<file path="config.mk">
export PLATFORM = asap7
export DESIGN_NAME = uart_trans
export DESIGN_NICKNAME = d
export VERILOG_FILES = /design/src/rtl/uart_pkg.sv /design/src/rtl/uart_baud_gen.sv /design/src/rtl/uart_trans.sv
export SDC_FILE = /design/constraint.sdc
export NUM_CORES = 1
export LEC_CHECK = 0
export BUFFER_PORTS_ARGS = -buffer_cell BUFx4_ASAP7_75t_R
export CORE_UTILIZATION = 33
export CORNER = BC
export CTS_CLUSTER_SIZE = 10
export DETAILED_ROUTE_END_ITERATION = 8
export GPL_ROUTABILITY_DRIVEN = 0
export PLACE_DENSITY = 0.57
export SLEW_MARGIN = 20
export SYNTH_ARGS = -nofsm -noshare
export SYNTH_HDL_FRONTEND = slang
export SYNTH_HIERARCHICAL = 1
export SYNTH_MINIMUM_KEEP_SIZE = 0
export SYNTH_SLANG_ARGS = --single-unit
</file>
<file path="constraint.sdc">
# times in ps, capacitances in fF
create_clock -name clk -period 260 [get_ports clk]
set_input_delay 26 -clock clk [delete_from_list [all_inputs] [get_ports clk]]
set_output_delay 26 -clock clk [all_outputs]
set_load 1 [all_outputs]
</file>
<file path="src/rtl/uart_pkg.sv">
// Shared UART definitions: state encoding, parity modes and helper functions.
package uart_pkg;

  localparam int unsigned STATE_W       = 3;
  localparam int unsigned MAX_DATA_BITS = 9;

  // Frame state encoding, shared by the transmitter and receiver.
  typedef enum logic [STATE_W-1:0] {
    IDLE     = 3'd0,
    START    = 3'd1,
    DATA     = 3'd2,
    PARITY_S = 3'd3,
    STOP     = 3'd4
  } uart_state_t;

  // Parity mode strings accepted by the PARITY parameter.
  localparam string PAR_NONE = "none";
  localparam string PAR_EVEN = "even";
  localparam string PAR_ODD  = "odd";

  // Clock cycles per bit (truncating division).
  function automatic int unsigned baud_div(input int unsigned clk_freq,
                                           input int unsigned baud);
    return clk_freq / baud;
  endfunction

  // Parity bit for a zero-extended payload; odd_mode selects odd parity.
  function automatic logic par_bit(input logic [MAX_DATA_BITS-1:0] data,
                                   input logic                     odd_mode);
    return (^data) ^ odd_mode;
  endfunction

endpackage

</file>
<file path="src/rtl/uart_baud_gen.sv">
// Bit-period counter: counts 0..DIV-1 and flags the last cycle of each bit.
module uart_baud_gen #(
  parameter int unsigned DIV = 434
) (
  input  logic clk,
  input  logic rst,
  input  logic i_restart,
  output logic o_tick_c
);

  localparam int unsigned CNT_W = (DIV > 1) ? $clog2(DIV) : 1;

  logic [CNT_W-1:0] r_count;

  assign o_tick_c = (r_count == CNT_W'(DIV - 1));

  // Count cycles within a bit; clear on restart and at every bit boundary.
  always_ff @(posedge clk) begin
    if (rst || i_restart || o_tick_c) begin
      r_count <= '0;
    end else begin
      r_count <= r_count + CNT_W'(1);
    end
  end

endmodule

</file>
<file path="src/rtl/uart_trans.sv">
// UART transmitter: accepts bytes on an AXI-Stream slave port and serialises
// them as start, DATA_BITS data bits LSB first, optional parity, stop.
module uart_trans
  import uart_pkg::*;
#(
  parameter int unsigned CLK_FREQ  = 50_000_000,
  parameter int unsigned BAUD      = 115200,
  parameter int unsigned DATA_BITS = 8,
  parameter string       PARITY    = "even"
) (
  input  logic                 clk,
  input  logic                 rst,
  input  logic [DATA_BITS-1:0] s_axis_tdata,
  input  logic                 s_axis_tvalid,
  output logic                 s_axis_tready,
  output logic                 tx,
  output logic                 tx_busy
);

  localparam int unsigned BAUD_DIV     = baud_div(CLK_FREQ, BAUD);
  localparam bit          HAS_PAR      = (PARITY != PAR_NONE);
  localparam logic        PAR_ODD_MODE = (PARITY == PAR_ODD);
  localparam int unsigned CNT_W        = (DATA_BITS > 1) ? $clog2(DATA_BITS) : 1;

  uart_state_t            r_state;
  logic [DATA_BITS-1:0]   r_shift;
  logic [CNT_W-1:0]       r_bit_cnt;
  logic                   r_par;
  logic                   r_tx;
  logic                   r_busy;

  uart_state_t            w_state_next;
  logic [DATA_BITS-1:0]   w_shift_next;
  logic [CNT_W-1:0]       w_cnt_next;
  logic                   w_par_next;
  logic                   w_tx_next;
  logic                   w_handshake;
  logic                   w_restart;
  logic                   w_tick;

  assign s_axis_tready = (r_state == IDLE) && !rst;
  assign w_handshake   = s_axis_tvalid && s_axis_tready;
  assign tx            = r_tx;
  assign tx_busy       = r_busy;

  // Hold the bit timer at zero while idle and restart it on every state entry.
  assign w_restart = (r_state == IDLE) || (w_state_next != r_state);

  uart_baud_gen #(
    .DIV (BAUD_DIV)
  ) u_baud_gen (
    .clk       (clk),
    .rst       (rst),
    .i_restart (w_restart),
    .o_tick_c  (w_tick)
  );

  // Next-state, shift and line-level decode; tx follows the next state so the
  // line changes on the same edge as the state.
  always_comb begin
    w_state_next = r_state;
    w_shift_next = r_shift;
    w_cnt_next   = r_bit_cnt;
    w_par_next   = r_par;
    w_tx_next    = 1'b1;

    case (r_state)
      IDLE: begin
        if (w_handshake) begin
          w_state_next = START;
          w_shift_next = s_axis_tdata;
          w_par_next   = par_bit(MAX_DATA_BITS'(s_axis_tdata), PAR_ODD_MODE);
          w_cnt_next   = '0;
        end
      end
      START: begin
        if (w_tick) w_state_next = DATA;
      end
      DATA: begin
        if (w_tick) begin
          if (r_bit_cnt == CNT_W'(DATA_BITS - 1)) begin
            w_cnt_next   = '0;
            w_state_next = HAS_PAR ? PARITY_S : STOP;
          end else begin
            w_cnt_next   = r_bit_cnt + CNT_W'(1);
            w_shift_next = r_shift >> 1;
          end
        end
      end
      PARITY_S: begin
        if (w_tick) w_state_next = STOP;
      end
      STOP: begin
        if (w_tick) w_state_next = IDLE;
      end
      default: begin
        w_state_next = IDLE;
      end
    endcase

    case (w_state_next)
      START:    w_tx_next = 1'b0;
      DATA:     w_tx_next = w_shift_next[0];
      PARITY_S: w_tx_next = w_par_next;
      default:  w_tx_next = 1'b1;
    endcase
  end

  // State, datapath and output flops.
  always_ff @(posedge clk) begin
    if (rst) begin
      r_state   <= IDLE;
      r_shift   <= '0;
      r_bit_cnt <= '0;
      r_par     <= 1'b0;
      r_tx      <= 1'b1;
      r_busy    <= 1'b0;
    end else begin
      r_state   <= w_state_next;
      r_shift   <= w_shift_next;
      r_bit_cnt <= w_cnt_next;
      r_par     <= w_par_next;
      r_tx      <= w_tx_next;
      r_busy    <= (w_state_next != IDLE);
    end
  end

endmodule
</file>
==> results of run 1 <==
==> power groups by stage <==
| stage | clock [uW] | combinational, uW | sequential, uW |
|---|---|---|---|
| after floorplan | 0 | 46.0 | 165 |
| after CTS | 70.2 | 56.9 | 160 |
| after detailed placement | 0 | 56.8 | 166 |
| final | 68.8 | 56.6 | 160 |
| after global placement | 0 | 56.5 | 166 |
| after global routing | 73.8 | 59.1 | 161 |
==> state kept, by name, indices dropped and copies added, names as in the netlist <==
signal              count
tx_busy                 1
r_shift                 8
r_par                   1
r_state                 3
r_bit_cnt               3
u_baud_gen/r_count      9
tx                      1
==> cells in the mapped netlist (all sizes together), types with 3 or more instances <==
library cell	instances
NOR2	7
AOI211	3
XOR2	4
OA21	3
AND3	10
OA211	5
AO21	7
NAND2	12
XNOR2	7
BUF	9
DFFHQN	26
INV	24
OR4	4
AND4	3
AND2	7
OAI21	6
AO221	8
OR3	12
AOI221	3
==> worst paths after layout <==
| path | start | to | slack [ps] |
|---|---|---|---|
| setup / recovery | u_baud_gen/r_count[8] | u_baud_gen/r_count[1] | 9 |
| hold / removal | rst | r_bit_cnt[2] | 4 |
| setup reg to reg | u_baud_gen/r_count[8] | u_baud_gen/r_count[1] | 9 |
| hold reg to reg | r_bit_cnt[2] | r_bit_cnt[2] | 44 |
==> timing repair <==
action,CTS,global route
endpoints found under the hold margin,0,0
endpoints found under the setup margin,0,1
gates resized for setup,0,1
==> critical path: stages (launching register included) <==
cell and delay [ps]:
DFFHQNx1 46, INVx2 12, AND5x2 34, AND2x2 18
INVx2 7, OR4x1 28, AND3x4 23, AO22x2 20
AOI21x1 12, NOR2x1 18, OA211x2 32
==> per-layer routing <==
layer / share of wire [%] / vias up
M1: - / 632
M2: 39 / 875
M5: 1.5 / 0
M6: 0 / 0
M3: 53 / 67
M7: 0 / -
M4: 5.8 / 8
==> logic make-up after synthesis <==
logic type / after synthesis
and+or+nand+nor: 59
DFF: 26
xor gates and xnor gates: 11
buffers and inverters: 33
AOI/OAI and AO/OA: 40
==> per-stage QoR <==
stage          power [uW]  std cells
3_3_place_gp        222.4        245
3_5_place_dp        222.8        245
5_1_grt             293.7        249
6_report            285.7        249
2_1_floorplan       211.3        169
4_1_cts             287.5        249
==> final cells by class <==
cell class                      instances  area [sq um]  share of cell area (%)
Inverter                               24         1.152                   4.423
Tap cell                               60         1.750                   6.719
Sequential cell                        26         7.582                   29.12
Clock inverter                          1       0.07290                  0.2800
Timing Repair Buffer                   25         2.377                   9.127
Clock buffer                            3        0.2187                  0.8399
Multi-Input combinational cell        110         12.89                   49.50
==> cells in the final DEF (no fill, tap or decap) <==
master    instances
INVx1            21
DFFHQNx1         26
AOI21x1           2
AO211x2           1
OAI21x1           6
AND3x2            3
AO221x1           7
XNOR2x2           7
OA21x2            3
NOR2x1            7
BUFx4            13
INVx2             2
BUFx2             3
AND5x2            1
OR3x4             1
OR4x1             3
XOR2x2            4
OR3x1            11
AO21x1            7
AND3x4            1
OR5x1             2
OR2x2             1
AND2x2            6
AO22x2            1
AND4x1            2
AO221x2           1
AND2x4            1
INVx3             1
AND4x2            1
NAND2x2           1
NAND2x1          11
OA211x2           5
AOI211x1          3
AO32x1            1
AOI221x1          3
BUFx3            12
OR4x2             1
INVx6             1
AND3x1            6
==> results.sh, run 1 <==
export IMPL_tritoncts="done"
export IMPL_synthesis_area_sq_um=22.28
export IMPL_synth_compound_area_share_pct=23.49
export IMPL_worst_setup_path_type="reg -> reg"
export IMPL_cts_buffer_depth=2
export IMPL_grt_pass1_wl_um=698
export IMPL_route_m3_wl_um=218
export IMPL_rows=30
export IMPL_layout_min_cycle_time_ps=250.6
export IMPL_synth_cells=169
export IMPL_slew_headroom_pct=78.95
export IMPL_yosys_area_share_simple_pct=25.13
export IMPL_min_path_type="in -> reg"
export IMPL_via_count=1582
export IMPL_fmax_mhz=3990
export IMPL_final_util_pct=39.43
export IMPL_comb_power_share_pct=19.8
export IMPL_cts_root_buffer="BUFx2"
export IMPL_tns_ps=0
export IMPL_clk_pin_slew_ps=37
export IMPL_post_dp_cell_area_sq_um=25.73
export IMPL_dp_hpwl_um=317.7
export IMPL_path_max_fanout=6
export IMPL_yosysTopAreaCell="DFFHQNx1"
export IMPL_rsz0062_at_grt="false"
export IMPL_synth_seq_cells=26
export IMPL_ys_flop_type="DFFHQNx1"
export IMPL_fin_ws_ps=9.358
export IMPL_cts_buffers=3
export IMPL_num_io_pins=14
export IMPL_crit_path_end_kind="register"
export IMPL_finClkSkew_ps=5.116
export IMPL_detail_route_antenna_nets=0
export IMPL_drt_m2_wl_um=161
export IMPL_critPathArrivalTime_ps=291
export IMPL_clock_sinks=26
export IMPL_dp_slack_ps=4.856
export IMPL_final_nets=201
export IMPL_yosys_area_share_adder_pct=0
export IMPL_fin_area_sq_um=26.04
export IMPL_grt_max_degree=16
export IMPL_first_global_vias=1540
export IMPL_p_sw_share_pct=27.42
export IMPL_die_area_sq_um=104.4
export IMPL_gr_total_overflow=0
export IMPL_ir_drop_mv=2.506
export IMPL_min_period_over_period_pct=96.40
export IMPL_drt_iter0_drc=26
export IMPL_pwr_density_cell_nw_per_um2=10970
export IMPL_worstMarginPinSlew_ps=67.36
export IMPL_synth_distinct_cells=36
export IMPL_startpoint_type="register"
export IMPL_slew_viol_final=0
export IMPL_cp_required_ps=301
export IMPL_syn_area_per_cell_sq_um=0.1318
export IMPL_drive_gt1_share_pct=37.57
export IMPL_final_hold_viol_count=0
export IMPL_initial_core_util_pct=33.73
export IMPL_routedWlPerCell_um=1.651
export IMPL_synthesis_nets=180
export IMPL_setup_viol=0
export IMPL_fp_dieH_um=10.22
export IMPL_m4_length_um=24
export IMPL_diodes=0
export IMPL_yosys_warnings=33
export IMPL_gr_usage_m3_pct=11.68
export IMPL_drt_wl_total_um=411
export IMPL_synth_async_reset_ratio_pct=0
export IMPL_core_area_sq_um=66.05
export IMPL_drt_pass1_iterations=4
export IMPL_cts_setup_buffers=0
export IMPL_syn_to_final_growth_pct=16.89
export IMPL_ctsHtreeMaxLevel=1
export IMPL_synth_area_leaders="DFFHQNx1, XNOR2x2, AO221x1"
export IMPL_p_leak_uw=0.01615
export IMPL_power_switching_uw=78.35
export IMPL_synth_top_area_share_pct=34.03
export IMPL_busiest_layer="M3"
export IMPL_viasPerCell=6.353
export IMPL_numPortBuffers=13
export IMPL_use_m4_pct=1.723
export IMPL_holdPathStages=2
export IMPL_die_x_um=10.22
export IMPL_status="finished, final reports clean"
export IMPL_grtUsageTotal_pct=5.200
export IMPL_synth_xor_area_share_pct=7.919
export IMPL_seq_power_share_pct=56.1
export IMPL_grt_m2_usage_pct=10.85
export IMPL_power_internal_uw=207.3
export IMPL_synth_comb_area_leader="simple AND/OR/NAND/NOR gates"
export IMPL_fillers=322
export IMPL_ys_seq_area_share_pct=34.03
export IMPL_clock_latency_ps=40
export IMPL_drcViolationCount=0
export IMPL_max_cap_violations=0
export IMPL_pwr_share_clk_pct=24.1
export IMPL_ff2ff_path_depth=10
export IMPL_whs_ps=4.129
export IMPL_cts_hold_buffers=0
No activity file was read; power rests on OpenSTA's default activity.
==> run 2: changes to the inputs <==
CORE_UTILIZATION = 53   (was 33)
PLACE_DENSITY = 0.81   (was 0.57)
==> results.sh, run 2 (synthesis gave the netlist of run 1 again) <==
export IMPL_m4_length_um=23
export IMPL_final_hold_viol_count=0
export IMPL_top_register="u_baud_gen/r_count"
export IMPL_largestRegisters="u_baud_gen/r_count (9), r_shift (8)"
export IMPL_final_nets=200
export IMPL_worst_setup_path_type="reg -> reg"
export IMPL_worstMarginPinSlew_ps=65.92
export IMPL_largest_reg_flops=9
export IMPL_diodes=0
export IMPL_whs_ps=7.527
export IMPL_die_area_sq_um=71.96
export IMPL_tritoncts="done"
export IMPL_drt_pass1_iterations=3
export IMPL_drt_m2_wl_um=163
export IMPL_post_cts_resized=0
export IMPL_drive_gt1_share_pct=36.36
export IMPL_numPortBuffers=13
export IMPL_fmax_mhz=3973
export IMPL_cts_buffers=3
export IMPL_drt_wl_total_um=389
export IMPL_clock_latency_ps=36
export IMPL_ctsHtreeMaxLevel=1
export IMPL_clock_sinks=26
export IMPL_max_cap_violations=0
export IMPL_startpoint_type="register"
export IMPL_grtUsageTotal_pct=7.123
export IMPL_cp_required_ps=298
export IMPL_routedWlPerCell_um=1.670
export IMPL_cts_setup_buffers=0
export IMPL_pwr_density_cell_nw_per_um2=10790
export IMPL_cts_hold_buffers=0
export IMPL_rows=23
export IMPL_critPathArrivalTime_ps=290
export IMPL_dp_hpwl_um=301
export IMPL_cts_root_buffer="BUFx2"
export IMPL_layout_min_cycle_time_ps=251.7
export IMPL_initial_core_util_pct=55.83
export IMPL_num_io_pins=14
export IMPL_route_m3_wl_um=194
export IMPL_path_max_fanout=6
export IMPL_clk_pin_slew_ps=30
export IMPL_core_area_sq_um=39.91
export IMPL_detail_route_antenna_nets=0
export IMPL_drt_iter0_drc=37
export IMPL_mostFrequentLayoutCells="DFFHQNx1, INVx1, BUFx4"
export IMPL_layout_cells_most_common="DFFHQNx1"
export IMPL_viasPerCell=6.648
export IMPL_first_global_vias=1437
export IMPL_crit_path_end_kind="register"
export IMPL_grt_pass1_wl_um=640
export IMPL_slew_viol_final=0
export IMPL_rsz0062_at_grt="false"
export IMPL_fillers=206
export IMPL_slew_headroom_pct=79.40
export IMPL_min_period_over_period_pct=96.82
export IMPL_syn_to_final_growth_pct=14.27
export IMPL_cts_buffer_depth=2
export IMPL_status="finished, final reports clean"
export IMPL_min_path_type="in -> reg"
export IMPL_via_count=1549
export IMPL_drcViolationCount=0
export IMPL_ir_drop_mv=3.568
export IMPL_die_x_um=8.483
export IMPL_tns_ps=0
export IMPL_finClkSkew_ps=3.241
export IMPL_p_leak_uw=0.01598
export IMPL_r2r_slack_ps=8
export IMPL_grt_max_degree=14
export IMPL_fp_dieH_um=8.483
export IMPL_setup_viol=0
export IMPL_gr_total_overflow=0
## run 2: changes by cell type in the layout (fill, tap and decap cells not counted), sizes merged
cell | before | now
BUF | 28 | 27
INV | 25 | 24
## run 2: final timing paths
path                         start                    end  cells after the start
max          u_baud_gen/r_count[8]  u_baud_gen/r_count[1]                     10
min reg2reg           r_bit_cnt[2]           r_bit_cnt[2]                      1
max reg2reg  u_baud_gen/r_count[8]  u_baud_gen/r_count[1]                     10
min                            rst           r_bit_cnt[2]                      2
## run 2: critical path: stages (launching register included)
cell and delay [ps]:
DFFHQNx1 42, INVx1 16, AND5x2 35, AND2x2 19, INVx2 7, OR4x1 29
AND3x4 23, AO22x2 21, AOI21x1 11, NOR2x1 18, OA211x2 32
## run 2: where the power goes
group / switching, uW / internal (uW) / leakage, uW
clock: 42.4 / 15.9 / 0.000130
sequential: 3.39 / 157 / 0.00423
combinational: 24.4 / 31.7 / 0.0116
## run 2: cell type report
type	instances	area (sq um)	area share, %
well taps	46	1.341	5.269
clock buffers	3	0.2187	0.8591
repair buffers	24	2.289	8.992
flip-flops and latches	26	7.582	29.78
inverters	24	1.137	4.467
multi-input cells	110	12.89	50.63
## run 2: per-stage QoR
step | cell area [sq um] | total power [uW] | util (%) | setup slack (ps) | instances
after detailed placement | 25.24 | 221.8 | 63.24 | 4.805 | 230
final | 25.46 | 274.6 | 63.79 | 8.278 | 233
after global placement | 25.24 | 221.2 | 63.24 | 10.89 | 230
after CTS | 25.46 | 275.6 | 63.79 | 9.494 | 233
after global routing | 25.46 | 281.7 | 63.79 | 1.753 | 233
after floorplan | 22.67 | 211.3 | - | 0.3527 | 169
## run 2: metal layers
metal	track usage (%)	up-vias	part of all wire, %
M4	1.846	6	5.9
M3	14.59	52	50
M2	15.98	862	42
M7	0	-	0
M1	-	629	-
M5	2.063	0	1.8
M6	0	0	0
==> run 3: changes to the inputs <==
ABC_AREA = 1   (was not set)
CORE_UTILIZATION = 54   (was 53)
PLACE_DENSITY = 0.82   (was 0.81)
==> results.sh, run 3 <==
export IMPL_status="finished, final reports clean"
export IMPL_via_count=1506
export IMPL_setup_viol=0
export IMPL_gr_total_overflow=0
export IMPL_clock_latency_ps=38
export IMPL_synth_cells=185
export IMPL_final_hold_viol_count=0
export IMPL_numPortBuffers=13
export IMPL_synth_top_area_share_pct=32.04
export IMPL_whs_ps=4.976
export IMPL_rows=24
export IMPL_dp_hpwl_um=281.8
export IMPL_cts_buffers=3
export IMPL_largest_reg_flops=9
export IMPL_place_inst=248
export IMPL_path_cells="NOR2x1, NAND3x1, NOR2x1, INVx1, NOR2x1, AO21x1, AO21x1, INVx1, OAI21x1, OAI21x1"
export IMPL_ir_drop_mv=2.520
export IMPL_top_register="u_baud_gen/r_count"
export IMPL_critPathMaxStageDelay_ps=50
export IMPL_critPathArrivalTime_ps=277
export IMPL_tritoncts="done"
export IMPL_core_area_sq_um=42.69
export IMPL_initial_core_util_pct=55.43
export IMPL_path_max_fanout=5
export IMPL_final_nets=217
export IMPL_cts_hold_buffers=0
export IMPL_final_util_pct=63.29
export IMPL_ys_flop_type="DFFHQNx1"
export IMPL_fmax_mhz=4025
export IMPL_die_area_sq_um=74.29
export IMPL_stdcell_count=253
export IMPL_grt_pass1_wl_um=601
export IMPL_r2r_slack_ps=12
export IMPL_routedWlPerCell_um=1.379
export IMPL_syn_area_per_cell_sq_um=0.1279
export IMPL_min_period_over_period_pct=95.56
export IMPL_post_cts_resized=0
export IMPL_pwr_density_cell_nw_per_um2=10650
export IMPL_syn_to_final_growth_pct=14.17
export IMPL_drive_gt1_share_pct=29.76
export IMPL_worstMarginPinSlew_ps=54.42
export IMPL_ys_seq_area_share_pct=32.04
export IMPL_cts_root_buffer="BUFx2"
export IMPL_die_x_um=8.619
export IMPL_num_io_pins=14
export IMPL_p_leak_uw=0.01694
export IMPL_worst_setup_path_type="reg -> reg"
export IMPL_synth_top_cells_by_count="INVx1, DFFHQNx1, NOR2x1"
export IMPL_cp_required_ps=289
export IMPL_yosysMostFrequentCell="INVx1"
export IMPL_max_cap_violations=0
export IMPL_cp_common_cell="NOR2x1"
export IMPL_detail_route_antenna_nets=0
export IMPL_synth_async_reset_ratio_pct=0
export IMPL_synth_area_leaders="DFFHQNx1, NOR2x1, AOI21x1"
export IMPL_startpoint_type="register"
export IMPL_mostFrequentLayoutCells="INVx1, DFFHQNx1, NOR2x1"
export IMPL_layout_min_cycle_time_ps=248.5
export IMPL_synthesis_nets=196
export IMPL_first_global_vias=1479
export IMPL_synth_distinct_cells=25
export IMPL_yosysTopAreaCell="DFFHQNx1"
export IMPL_fillers=219
export IMPL_grt_max_degree=16
export IMPL_synth_seq_cells=26
export IMPL_synthesis_area_sq_um=23.66
export IMPL_crit_path_end_kind="register"
export IMPL_drt_m2_wl_um=136
export IMPL_slew_viol_final=0
export IMPL_yosys_warnings=33
export IMPL_layout_cells_most_common="INVx1"
export IMPL_clk_pin_slew_ps=34
export IMPL_routed_top_layer="M5"
export IMPL_m4_length_um=25
export IMPL_viasPerCell=5.953
export IMPL_worst_path_max_delay_cell="DFFHQNx1"
export IMPL_min_path_type="in -> reg"
export IMPL_largestRegisters="u_baud_gen/r_count (9), r_shift (8)"
export IMPL_tns_ps=0
export IMPL_grtUsageTotal_pct=6.059
export IMPL_drt_iter0_drc=23
export IMPL_fp_dieH_um=8.619
export IMPL_drt_wl_total_um=349
export IMPL_drt_pass1_iterations=4
export IMPL_fin_area_sq_um=27.02
export IMPL_finClkSkew_ps=2.869
export IMPL_cts_buffer_depth=2
export IMPL_slew_headroom_pct=83.00
export IMPL_post_dp_cell_area_sq_um=26.58
export IMPL_ctsHtreeMaxLevel=1
export IMPL_clock_sinks=26
export IMPL_diodes=0
export IMPL_rsz0062_at_grt="false"
export IMPL_drcViolationCount=0
export IMPL_route_m3_wl_um=178
-- run 3: repair_timing --
| action | in CTS | in global routing |
|---|---|---|
| endpoints found under the setup margin | 0 | 4 |
| setup buffers | 0 | 1 |
| hold endpoints to repair | 0 | 0 |
-- run 3: worst paths after layout --
check                              from         end  cells after the start
hold / removal          s_axis_tdata[4]  r_shift[4]                      3
hold reg to reg              r_shift[2]  r_shift[2]                      2
setup reg to reg  u_baud_gen/r_count[5]          tx                     10
setup / recovery  u_baud_gen/r_count[5]          tx                     10
-- run 3: cell families after synthesis --
| family | after synthesis | share of synthesized area [%] |
|---|---|---|
| xor gates and xnor gates | 14 | 9.489 |
| and+or+nand+nor | 58 | 26.43 |
| DFF | 26 | 32.04 |
| buffers and inverters | 35 | 7.394 |
| AOI/OAI and AO/OA | 52 | 24.65 |
-- run 3: area by class of cell --
cell class	count	area [sq um]	share of cell area [%]
Inverter	34	1.677	6.206
Tap cell	48	1.400	5.181
Clock buffer	3	0.2187	0.8095
Sequential cell	26	7.582	28.06
Multi-Input combinational cell	124	14.33	53.05
Clock inverter	1	0.07290	0.2698
Timing Repair Buffer	17	1.735	6.422
-- run 3: where the power goes --
part | internal [uW] | total [uW] | switching [uW]
Sequential | 156 | 160 | 3.40
Clock | 18.2 | 66.7 | 48.5
Combinational | 29.9 | 61.4 | 31.5
Total | 204 | 288 | 83.4
-- run 3: per-stage QoR --
stage / power, uW / setup slack [ps]
4_1_cts: 287.9 / 7.585
6_report: 287.8 / 11.53
3_3_place_gp: 225.2 / 20.29
2_1_floorplan: 211.9 / 20.02
5_1_grt: 294.9 / 1.301
3_5_place_dp: 226.2 / 12.06
-- run 3: routing by layer --
| layer | track usage, % | vias up |
|---|---|---|
| M3 | 12.57 | 62 |
| M1 | - | 628 |
| M7 | 0 | - |
| M5 | 2.166 | 0 |
| M2 | 12.83 | 806 |
| M6 | 0 | 0 |
| M4 | 1.742 | 10 |
-- run 3: critical path, delay by kind of cell (launching register included) --
kind                   cells  cell delay (ps)
buffers and inverters      2               37
AND/OR/NAND/NOR            4               82
AO/OA/AOI/OAI              4               68
flip-flops                 1               50
